--- config.mk ---
export PLATFORM = ihp-sg13g2
export DESIGN_NAME = shift_sequencer
export DESIGN_NICKNAME = d
export VERILOG_FILES = /design/src/rtl/shift_sequencer.sv
export SDC_FILE = /design/constraint.sdc
export NUM_CORES = 1
export LEC_CHECK = 0
export BUFFER_PORTS_ARGS = -buffer_cell sg13g2_buf_4
export CELL_PAD_IN_SITES_DETAIL_PLACEMENT = 1
export CELL_PAD_IN_SITES_GLOBAL_PLACEMENT = 1
export CORE_ASPECT_RATIO = 0.75
export CORE_UTILIZATION = 25
export CTS_BUF_LIST = sg13g2_buf_4 sg13g2_buf_8
export DETAILED_ROUTE_END_ITERATION = 8
export HOLD_SLACK_MARGIN = 0.05
export PLACE_DENSITY_LB_ADDON = 0.1
export SYNTH_ARGS = -nofsm -noshare
export SYNTH_HDL_FRONTEND = slang
export SYNTH_SLANG_ARGS = --single-unit
--- constraint.sdc ---
create_clock -name CLK -period 2.2 [get_ports CLK]
set_clock_uncertainty 0.05 [all_clocks]
set_input_delay 0.44 -clock CLK [delete_from_list [all_inputs] [get_ports CLK]]
set_output_delay 0.44 -clock CLK [all_outputs]
set_load 0.03 [all_outputs]
--- src/rtl/shift_sequencer.sv ---
// shift_sequencer: multi-cycle shift/rotate controller built around three
// 8-bit barrel shifters with a 3-bit amount. Each request is split into
// steps of at most 7 positions applied to a working register, and the
// result is returned over a valid/ready response channel.
//
// Handshake: a transfer happens on a rising edge where valid and ready are
// both high. REQ_READY is high only in IDLE, RESP_VALID only in DONE.
// RESP_DATA holds stable while RESP_VALID waits for RESP_READY.
//
// Optional feature macro: SHIFT_SEQ_CLAMP_EN. When it is defined, the
// amount is clamped to 8 for shifts and reduced mod 8 for rotates, so the
// latency is at most 2 steps. Results are identical in both builds.

module barrelShifter_LSL (
  input  logic [7:0] data_i,
  input  logic [2:0] amt_i,
  output logic [7:0] data_o
);
  assign data_o = data_i << amt_i;
endmodule

module barrelShifter_LSR (
  input  logic [7:0] data_i,
  input  logic [2:0] amt_i,
  output logic [7:0] data_o
);
  assign data_o = data_i >> amt_i;
endmodule

module barrelShifter_ASR (
  input  logic [7:0] data_i,
  input  logic [2:0] amt_i,
  output logic [7:0] data_o
);
  assign data_o = 8'($signed(data_i) >>> amt_i);
endmodule

module shift_sequencer #(
  parameter int AMOUNT_WIDTH = 8
) (
  input  logic                    CLK,
  input  logic                    RESET,
  input  logic                    REQ_VALID,
  output logic                    REQ_READY,
  input  logic [1:0]              REQ_OP,
  input  logic [7:0]              REQ_DATA,
  input  logic [AMOUNT_WIDTH-1:0] REQ_AMOUNT,
  output logic                    RESP_VALID,
  input  logic                    RESP_READY,
  output logic [7:0]              RESP_DATA,
  output logic                    RESP_ZERO,
  output logic                    BUSY,
  output logic [1:0]              DBG_STATE
);

  localparam logic [1:0] OP_LSL = 2'b00;
  localparam logic [1:0] OP_LSR = 2'b01;
  localparam logic [1:0] OP_ASR = 2'b10;

  typedef enum logic [1:0] {
    ST_IDLE = 2'd0,
    ST_EXEC = 2'd1,
    ST_DONE = 2'd2
  } state_t;

  state_t                  state_q, state_d;
  logic [1:0]              op_q, op_d;
  logic [7:0]              work_q, work_d;
  logic [AMOUNT_WIDTH-1:0] rem_q, rem_d;

  logic [AMOUNT_WIDTH-1:0] eff_amt;
  logic [AMOUNT_WIDTH-1:0] rem_next;
  logic [2:0]              step;
  logic [2:0]              lsl_amt;
  logic [7:0]              lsl_out, lsr_out, asr_out;
  logic [7:0]              step_result;
  logic [31:0]             req_amt32;
  logic [31:0]             rem32;

  // Effective amount latched on accept; the clamp only shortens iteration.
  always_comb begin
    req_amt32 = 32'(REQ_AMOUNT);
`ifdef SHIFT_SEQ_CLAMP_EN
    if (REQ_OP == 2'b11) begin
      eff_amt = AMOUNT_WIDTH'(req_amt32 & 32'd7);
    end else if (req_amt32 > 32'd8) begin
      eff_amt = AMOUNT_WIDTH'(32'd8);
    end else begin
      eff_amt = REQ_AMOUNT;
    end
`else
    eff_amt = REQ_AMOUNT;
`endif
  end

  // Step size for this cycle and the remaining distance after it.
  always_comb begin
    rem32    = 32'(rem_q);
    step     = (rem32 > 32'd7) ? 3'd7 : rem32[2:0];
    rem_next = AMOUNT_WIDTH'(rem32 - 32'(step));
    // Rotate uses the left shifter with 8-STEP; 3'(0-STEP) is that value
    // mod 8, and STEP=0 gives 0 so the rotate passes WORK through.
    lsl_amt  = (op_q == 2'b11) ? 3'(3'd0 - step) : step;
  end

  barrelShifter_LSL u_lsl (.data_i(work_q), .amt_i(lsl_amt), .data_o(lsl_out));
  barrelShifter_LSR u_lsr (.data_i(work_q), .amt_i(step),    .data_o(lsr_out));
  barrelShifter_ASR u_asr (.data_i(work_q), .amt_i(step),    .data_o(asr_out));

  // Select the step function for the latched operation.
  always_comb begin
    case (op_q)
      OP_LSL:  step_result = lsl_out;
      OP_LSR:  step_result = lsr_out;
      OP_ASR:  step_result = asr_out;
      default: step_result = lsr_out | lsl_out;
    endcase
  end

  // Next-state logic for the IDLE -> EXEC -> DONE sequence.
  always_comb begin
    state_d = state_q;
    op_d    = op_q;
    work_d  = work_q;
    rem_d   = rem_q;
    case (state_q)
      ST_IDLE: begin
        if (REQ_VALID) begin
          state_d = ST_EXEC;
          op_d    = REQ_OP;
          work_d  = REQ_DATA;
          rem_d   = eff_amt;
        end
      end
      ST_EXEC: begin
        work_d = step_result;
        rem_d  = rem_next;
        if (rem_next == '0) begin
          state_d = ST_DONE;
        end
      end
      ST_DONE: begin
        if (RESP_READY) begin
          state_d = ST_IDLE;
        end
      end
      default: state_d = ST_IDLE;
    endcase
  end

  // State and datapath registers with synchronous reset.
  always_ff @(posedge CLK) begin
    if (RESET) begin
      state_q <= ST_IDLE;
      op_q    <= 2'b00;
      work_q  <= 8'h00;
      rem_q   <= '0;
    end else begin
      state_q <= state_d;
      op_q    <= op_d;
      work_q  <= work_d;
      rem_q   <= rem_d;
    end
  end

  assign REQ_READY  = (state_q == ST_IDLE);
  assign RESP_VALID = (state_q == ST_DONE);
  assign RESP_DATA  = work_q;
  assign RESP_ZERO  = (state_q == ST_DONE) && (work_q == 8'h00);
  assign BUSY       = (state_q != ST_IDLE);
  assign DBG_STATE  = state_q;

endmodule
### After elaboration in Yosys (flattened, before gate mapping)

Index checks and enable logic that the tools add are counted.

| word-level totals | value |
|---|---|
| bits in registers | 20 |
| input port bits | 22 |
| output and inout port bits | 14 |

| cells by class | value |
|---|---|
| add/subtract/negate cells | 2 |
| $lt $le $gt $ge | 1 |
| equality and inequality tests | 8 |
| shifts and indexed selects | 3 |
| mux-type cells | 11 |
| bitwise gates (word level) | 1 |
| reduce and logical (&&, ||, !) cells | 10 |

Operators with widths:

| operator | count |
|---|---|
| 8-bit one-hot mux with 2 select lines | 2 |
| 8-bit one-hot mux with 3 select lines | 1 |
| 8-bit logical NOT | 2 |
| 8-bit two-way mux | 2 |
| 8-bit by 3-bit > comparator with 1-bit output (second input constant) | 1 |
| 8-bit bitwise OR | 1 |
| 8-bit by 3-bit left shift with 8-bit output | 1 |
| 8-bit by 3-bit >> shifter with 8-bit output | 1 |
| 8-bit by 3-bit >>> shifter with 8-bit output | 1 |
| 8-bit by 3-bit subtractor with 8-bit output | 1 |
| 2-bit equality test (second input constant) | 3 |
| 2-bit two-way mux | 3 |
| 3-bit two-way mux | 2 |
| 2-bit one-hot mux with 3 select lines | 1 |
| 2-bit by 1-bit equality test with 1-bit output (second input constant) | 2 |
| 2-bit logical NOT | 2 |
| 2-bit inequality test (second input constant) | 2 |
| 2-bit AND reduction | 2 |
| 2-bit nonzero test | 2 |
| 3-bit AND reduction | 1 |
| 1-bit by 3-bit subtractor with 3-bit output (first input constant) | 1 |
| 2-bit by 1-bit inequality test with 1-bit output (second input constant) | 1 |
| 1-bit logical AND | 1 |

### Longest topological paths before layout

Gate-level depths: netlist of run 1.

| depth | value |
|---|---|
| depth after elaboration | 8 |
| gate-level depth with buffers | 8 |
| depth with buffers taken out | 6 |

### Cells and area by module

Synthesis of run 1 repeated with hierarchy kept, for this count alone.

| unflattened totals | value |
|---|---|
| cell total of the unflattened synthesis | 286 |
| area, all modules | 3,946.0 sq um |

By module, submodules not included:

| module | instances | cells an instance | area an instance (sq um) |
|---|---|---|---|
| shift_sequencer | 1 | 188 | 2,563.6 |
| barrelShifter_ASR | 1 | 32 | 511.6 |
| barrelShifter_LSR | 1 | 34 | 480.7 |
| barrelShifter_LSL | 1 | 32 | 390.0 |

### Worst setup path before layout of run 1

OpenSTA, ideal clock, no wires.

| timing | value |
|---|---|
| kind | reg2reg |
| start | reg rem_q[3] |
| end | reg work_q[7], in the netlist RESP_DATA[7] |
| setup time | 133 ps |
| arrival time | 1,334 ps |
| data required time | 2,017 ps |
| setup slack | 684 ps |
| cell stages (with the launch flop) | 9 |
| path through | dfrbpq_1 > or4_1 > buf_4 > or3_1 > a22oi_1 > buf_4 > mux4_1 > a221oi_1 > a221oi_1 |

| between the ends | value |
|---|---|
| longest elaborated chain between the ends | 8 |

Ends and longest elaborated chain:

| element | line | text |
|---|---|---|
| start, declared | 69 | `logic [AMOUNT_WIDTH-1:0] rem_q, rem_d;` |
| start signal, assigned | 162 | `rem_q <= rem_d;` |
| 8-bit by 3-bit > comparator with 1-bit output (*) | 99 | `step = (rem32 > 32'd7) ? 3'd7 : rem32[2:0];` |
| 3-bit two-way mux (*) | 99 |  |
| 1-bit by 3-bit subtractor with 3-bit output | 103 | `lsl_amt = (op_q == 2'b11) ? 3'(3'd0 - step) : step;` |
| 3-bit two-way mux | 103 |  |
| 8-bit by 3-bit left shift with 8-bit output | 19 | `assign data_o = data_i << amt_i;` |
| 8-bit bitwise OR | 116 | `default: step_result = lsr_out \| lsl_out;` |
| 8-bit one-hot mux with 3 select lines (*) | 112 | `case (op_q)` |
| 8-bit one-hot mux with 2 select lines (*) | 126 | `case (state_q)` |
| end signal, assigned | 161 | `work_q <= work_d;` |
| end, declared | 68 | `logic [7:0] work_q, work_d;` |

Every way passes the cells marked *; elsewhere a longest branch is shown, timed or not.
A chain may end at the register's enable or synchronous reset.

### Worst setup path in the final report of run 1

Same ends and word-level chain as after synthesis.

==> metrics, run 1 <==
outcome=finished clean; Fillers=around 1000; Max Buffers Root-to-Sink=2; GRT overflow=0; cells after synthesis=~260; startpoint types=register; port bufs=35; Seq pwr share=approximately two fifths; CTS tree=done; max_cap viols=0; first-pass GRT wire length=around 16000 um; CTS Hold Bufs=0; Max VDD drop=roughly 3500 uV; pwr/cell area=~350 nW/um2; Clock Power Share=between 10% and 20%; Setup violations, final=0; number of iterations in the first detailed-routing pass=4; Power Internal=about 0.94 mW; Slew Limit Headroom=81.4%; Clock Sink Count=20; H-tree depth=2; Num CTS Buffers=5; Rows=26; Total Wirelength=between 10000 and 15000 um; Synth cell types=31; Sw Pwr=approximately 0.54 mW; commonest non-fill, non-tap cell in the layout=buf_4; Vias/cell=around 6.6; Least-Margin Pin Slew=between 0.4 and 0.5 ns; Initial Util=a little over a quarter; DRT iter0 DRCs=between 100 and 150; Routed Antenna Nets=0; Ant. Diodes=0; syn_area_per_cell=13.6 um2; Layout area overhead=20.7%; CTS resizes=0; largest family of logic cells by synthesized area=simple AND/OR/NAND/NOR gates; switch share=36.3%; commonest non-fill, non-tap cells in the layout=buf_4, buf_1, o21ai_1; non-filler cells, final=between 300 and 400; Clock Root Buffer=buf_4; Compound-Gate Fraction of Synth Area=between 20% and 30%; Max Slew Vio Count=0; Data required, critical path=2.22 ns; FF-to-FF setup slack=between 0.3 and 0.4 ns; IO Count=36; chip height=about 140 um; multiplexer share of the synthesized area=11.3%; sequential fraction of the synthesis area=28.2%; post-synthesis simple-gate area fraction=roughly 28%; Final min period=1.84 ns; Syn. warnings=1; total negative slack=0 ns; GP Congestion=between 0.5 and 0.6; Core Region=13300 um2; post-synthesis instance area=~3500 um2; Core Util, Final=roughly a third; hpwl dp=8260 um; max-fanout violation count=0; largest net degree at the start of global routing=9; Hold Path Class=reg -> reg; final hold slack=0.282 ns; xor/xnor cell area share of the yosys netlist=1.25%; Die W=171 um; placed insts=about 320; crit path kind=reg -> reg; DR WL/cell=between 30 and 40 um; later-pin clock latency in the skew report=roughly 0.19 ns; Worst-path clk slew=0.04 ns; Pleak=approximately 560 nW; worst-path maximum fanout=7; RSZ-0062 raised after global routing=false; full die area=~23000 um2; Nets=344; share of cells above drive strength 1=between 10 and 15%; combinational share of power=47.1%; Arr. time, crit path=around 1.9 ns; drt drc=0; vias=between 2000 and 2500; fmax=around 540 MHz; crit path capture type=register; Tot GR Track Use=under 10%; tap cells=0; Final Hold Vio Count=0; period utilization=a little over four fifths; antenna violations before repair=0; ys flop type=dfrbpq_1; setup repair bufs after CTS=0; vias in the first global route=roughly 2400; flops & latches, synth=20
[area by class of cell]
type / instances / area [um2] / area share [%]
multi-input combinational: 201 / 2220 / 53.0
sequential: 20 / 980 / 23.4
timing repair buffer: 63 / 711 / 17.0
tie: 20 / 145 / 3.46
clock buffer: 5 / 72.6 / 1.73
inverter: 11 / 59.9 / 1.43
[Yosys cell counts, drive strengths merged, types with 7 or more instances]
library cell / instances / area, um2
nor2: 19 / 138
dfrbpq: 20 / 980
o21ai: 26 / 236
nor3: 9 / 88.9
mux2: 7 / 127
nand2: 24 / 181
mux4: 7 / 267
inv: 11 / 59.9
buf: 23 / 203
nor4: 10 / 120
nand3: 11 / 99.8
a221oi: 16 / 232
and2: 10 / 90.7
a21oi: 24 / 218
[critical path, cell delays in order, from the launching register on]
cell      delay (ns)
dfrbpq_1        0.24
or4_1           0.26
or3_1           0.19
a22oi_1         0.38
mux4_1          0.35
a221oi_1        0.15
a221oi_1        0.10
[registers in the layout, summed over array words and instances (netlist names)]
signal,flops
DBG_STATE,2
RESP_DATA,8
op_q,2
rem_q,8
[logic make-up after synthesis]
| logic type | after synthesis |
|---|---|
| other cells | 1 |
| flops | 20 |
| mux | 14 |
| simple gates | 108 |
| xor+xnor | 3 |
| buf+inv | 34 |
| compound gates | 76 |
[per-layer routing]
layer   track usage [%]  wire [um]
Metal3             11.4       5350
Metal5                0          0
Metal4                0         57
Metal2             13.0       4930
[final timing paths]
kind	startpoint	end	cells after the start
max	rem_q[3]$_SDFFE_PP0P_	RESP_DATA[7]$_SDFFE_PP0P_	6
min	rem_q[2]$_SDFFE_PP0P_	rem_q[2]$_SDFFE_PP0P_	2
max reg2reg	rem_q[3]$_SDFFE_PP0P_	RESP_DATA[7]$_SDFFE_PP0P_	6
min reg2reg	rem_q[2]$_SDFFE_PP0P_	rem_q[2]$_SDFFE_PP0P_	2
[power by group through the flow]
stage               sequential, mW  clock, mW  combinational [mW]
global placement             0.616          0               0.712
detailed placement           0.618          0               0.690
global route                 0.620      0.200               0.763
CTS                          0.612      0.183               0.694
finish                       0.611      0.173               0.697
floorplan                    0.618          0               0.472
[metrics by stage]
stage                     total power, mW  setup slack [ns]  cell area (um2)
after detailed placement             1.31             0.383             4120
after global placement               1.33             0.441             4120
final                                1.48             0.364             4190
after floorplan                      1.09             0.684             3610
after CTS                            1.49             0.374             4190
after global routing                 1.58             0.231             4190
Power figures use the tool's default switching activity.
==> run 2: changes to the inputs <==
Clock period 2.2 ns to 1.55 ns, I/O delays scaled along.
==> run 2 against run 1 <==
  * Design area increased by 6.8%
  * Clock power increased by 51%
  * Largest cell class unchanged
  * Sequential power increased by 42%
  * Total power increased by 51%
  * Global-route usage increased by 0.29 points
==> metrics, run 2 (synthesis gave the netlist of run 1 again) <==
outcome=finished clean; Pleak=roughly 540 nW; first-pass GRT wire length=~17000 um; launch point of the critical path=rem_q[6]$_SDFFE_PP0P_; Clock Root Buffer=buf_4; H-tree depth=2; largest net degree at the start of global routing=9; hpwl dp=around 9000 um; non-filler cells, final=~350; Slew Limit Headroom=a little under nine tenths; Ant. Diodes=0; max-fanout violation count=0; full die area=~23000 um2; Max Slew Vio Count=0; period utilization=between 90% and 100%; Layout area overhead=28.9%; Metal3 usage=12.3%; max_cap viols=0; commonest non-fill, non-tap cells in the layout=buf_1, buf_4, o21ai_1; Data required, critical path=~1.6 ns; crit path capture type=register; worst-path maximum fanout=3; Final Hold Vio Count=0; Arr. time, crit path=~1.6 ns; Max VDD drop=just under 3000 uV; placed insts=between 300 and 400; Worst-path clk slew=0.05 ns; Final min period=roughly 1.5 ns; DRT iter0 DRCs=~120; CTS tree=done; Max Buffers Root-to-Sink=2; share of cells above drive strength 1=roughly 17%; pwr/cell area=~500 nW/um2; Routed Antenna Nets=0; Metal2 Usage GRT=13.2%; min-delay src=RESET; DR WL/cell=31.2 um; chip height=137 um; Die W=about 170 um; final instance area=4470 um2; Nets=around 380; Core Region=13300 um2; total negative slack=0 ns; Least-Margin Pin Slew=roughly 0.37 ns; fmax=roughly 650 MHz; Total Wirelength=about 11000 um; GRT overflow=0; Tot GR Track Use=approximately 6.4%; later-pin clock latency in the skew report=approximately 0.20 ns; antenna violations before repair=0; grt peak-use layer=Metal2; commonest non-fill, non-tap cell in the layout=buf_1; tap cells=0; Num CTS Buffers=5; Vias/cell=about 6.3; Clock Sink Count=20; IO Count=36; GP Congestion=about 0.5; vias=2224; RSZ-0062 raised after global routing=true; Rows=26; vias in the first global route=2499; Metal4 Use GR=0%; Hold Path Class=in -> reg; Setup violations, final=0; port bufs=35; startpoint types=register; Fillers=just over 1000; number of iterations in the first detailed-routing pass=4; drt drc=0; crit path kind=reg -> reg; reg2reg start=rem_q[6]$_SDFFE_PP0P_; placed cell area=around 4300 um2; Initial Util=a little over a quarter
run 2: metrics by stage:
stage	setup WS [ns]	util (%)	hold WS, ns	power [mW]
finish	0.0153	33.6	0.212	2.24
CTS	0.000569	33.0	0.212	2.19
detailed placement	-0.0341	32.4	0.302	1.93
global placement	-0.0158	32.4	0.305	1.94
global route	-0.0737	33.6	0.200	2.37
floorplan	0.0337	-	0.274	1.55
run 2: routing by layer:
layer	up-vias	routed length, um
Metal1	1140	-
Metal2	1073	5190
Metal3	11	5770
Metal4	0	57
Metal5	-	0
run 2: cell type report:
type / instances / area, um2 / area share (%)
inverter: 11 / 59.9 / 1.34
multi-input combinational: 201 / 2230 / 49.8
sequential: 20 / 982 / 21.9
timing repair buffer: 96 / 989 / 22.1
tie: 20 / 145 / 3.24
clock buffer: 5 / 72.6 / 1.62
run 2: where the power goes:
group	total, mW	switching, mW	internal (mW)
logic	1.11	0.608	0.501
registers	0.866	0.0707	0.795
clock network	0.262	0.142	0.119
run 2: what timing repair did:
item                       in CTS  in global routing
hold buffers                    0                  0
setup buffers                   0                  9
setup endpoints to repair       5                  8
resized for setup               3                  5
pin swaps                       0                 10
run 2: final timing paths:
| kind | endpoint | slack [ns] | cells past startpoint |
|---|---|---|---|
| setup / recovery | RESP_DATA[7]$_SDFFE_PP0P_ | 0.02 | 6 |
| hold / removal | RESP_DATA[2]$_SDFFE_PP0P_ | 0.21 | 2 |
| setup reg to reg | RESP_DATA[7]$_SDFFE_PP0P_ | 0.02 | 6 |
| hold reg to reg | RESP_DATA[3]$_SDFFE_PP0P_ | 0.31 | 2 |
run 2: critical path: stages, from the launching register on:
cell and delay (ns):
dfrbpq_2 0.19, or4_1 0.24, or3_1 0.16, a22oi_1 0.19, mux4_1 0.29, a221oi_1 0.19
a221oi_1 0.10
==> run 3: changes to the inputs <==
Settings changed: CELL_PAD_IN_SITES_DETAIL_PLACEMENT 1 to 0, CTS_CLUSTER_DIAMETER set to 80.
==> run 3 against run 2 <==
  * Final cell count fell by 0.28%
  * First-iteration DRC count fell by 41%
  * Maximum frequency barely moved
  * Clock power fell by 5%
  * Critical path type unchanged
  * Design area rose by 0.85%
  * Largest cell class unchanged
  * Global-route usage fell by 0.41 points
  * Routed wire length fell by 5.1%
==> metrics, run 3 (synthesis gave the netlist of run 1 again) <==
outcome=finished clean; later-pin clock latency in the skew report=0.20 ns; Initial Util=a little over a quarter; Pleak=about 560 nW; Num CTS Buffers=5; Ant. Diodes=0; vias=roughly 2200; Vias/cell=just over 6; worst-path maximum fanout=5; Slew Limit Headroom=approximately 87%; largest net degree at the start of global routing=9; placed insts=339; Nets=376; Setup WS pre-CTS=-0.0543 ns; Max Slew Vio Count=0; Die W=approximately 170 um; Least-Margin Pin Slew=~0.34 ns; final setup margin=roughly 0.017 ns; CTS tree=done; Layout area overhead=30.0%; Power, Total=around 2.2 mW; commonest non-fill, non-tap cell in the layout=buf_1; tap cells=0; GRT overflow=0; Total Wirelength=between 10000 and 15000 um; final hold slack=~0.22 ns; Rows=26; max_cap viols=0; Hold Path Class=in -> reg; DRT iter0 DRCs=69; number of iterations in the first detailed-routing pass=4; max-fanout violation count=0; hpwl dp=roughly 8400 um; Clock Sink Count=20; non-filler cells, final=roughly 350; share of cells above drive strength 1=18.5%; chip height=137 um; Setup violations, final=0; crit path capture type=register; period utilization=between 90% and 100%; first-pass GRT wire length=around 16000 um; Fillers=939; Tot GR Track Use=5.97%; RSZ-0062 raised after global routing=true; Data required, critical path=between 1.5 and 2 ns; fmax=about 650 MHz; commonest non-fill, non-tap cells in the layout=buf_1, buf_4, o21ai_1; Final min period=about 1.5 ns; Final Hold Vio Count=0; startpoint types=register; GP Congestion=~0.51; antenna violations before repair=0; Worst-path clk slew=about 0.05 ns; port bufs=35; vias in the first global route=roughly 2400; Max VDD drop=7480 uV; Core Region=around 13000 um2; Clock Root Buffer=buf_4; final instance area=roughly 4500 um2; IO Count=36; drt drc=0; pwr/cell area=around 500 nW/um2; H-tree depth=2; Max Buffers Root-to-Sink=2; Routed Antenna Nets=0; Arr. time, crit path=about 1.6 ns; DR WL/cell=around 30 um; placed cell area=roughly 4300 um2; CTS Hold Bufs=0; crit path kind=reg -> reg; full die area=23400 um2
run 3: cell count changes in the layout (fill, tap and decap cells not counted), sizes merged:
cell,before,now
buf,101,100
run 3: area by class of cell:
| class | instances | area, um2 | area share [%] |
|---|---|---|---|
| sequential | 20 | 982 | 21.8 |
| timing repair buffer | 95 | 1000 | 22.2 |
| tie | 20 | 145 | 3.22 |
| inverter | 11 | 59.9 | 1.33 |
| multi-input combinational | 201 | 2250 | 49.9 |
| clock buffer | 5 | 72.6 | 1.61 |
run 3: metrics by stage:
stage | setup TNS, ns | util (%)
after detailed placement | -0.109 | 32.4
after floorplan | 0 | -
final | 0 | 33.9
after global placement | -0.0266 | 32.4
after CTS | 0 | 33.0
after global routing | -0.338 | 33.9
run 3: path summary, 6_finish.rpt:
| kind | from | end | slack, ns | depth (start not counted) |
|---|---|---|---|---|
| max | rem_q[6]$_SDFFE_PP0P_ | RESP_DATA[5]$_SDFFE_PP0P_ | 0.02 | 8 |
| min | RESET | RESP_DATA[2]$_SDFFE_PP0P_ | 0.22 | 2 |
| max reg2reg | rem_q[6]$_SDFFE_PP0P_ | RESP_DATA[5]$_SDFFE_PP0P_ | 0.02 | 8 |
| min reg2reg | RESP_DATA[3]$_SDFFE_PP0P_ | RESP_DATA[3]$_SDFFE_PP0P_ | 0.30 | 2 |
run 3: timing repair:
action,in CTS,in global routing
endpoints found under the hold margin,0,0
endpoints found under the setup margin,4,7
setup buffers,0,8
pin swaps,0,16
resized for setup,2,13
run 3: layer usage:
layer | vias to the layer above | wire, um | global-route usage [%]
Metal5 | - | 0 | 0
Metal4 | 0 | 87 | 0
Metal3 | 24 | 5460 | 11.6
Metal2 | 1036 | 4900 | 12.3
Metal1 | 1136 | - | -
run 3: report_power, final:
| group | internal, mW | switching (mW) | total (mW) |
|---|---|---|---|
| sequential | 0.796 | 0.0688 | 0.865 |
| clock | 0.119 | 0.130 | 0.249 |
| combinational | 0.516 | 0.605 | 1.12 |
| total | 1.43 | 0.804 | 2.24 |
run 3: worst max-delay path, cell delays in order (launching register included):
cell,delay [ns]
dfrbpq_2,0.19
or4_1,0.24
or3_1,0.16
a22oi_1,0.19
buf_4,0.18
buf_2,0.09
a21oi_2,0.03
a221oi_1,0.17
a221oi_1,0.11
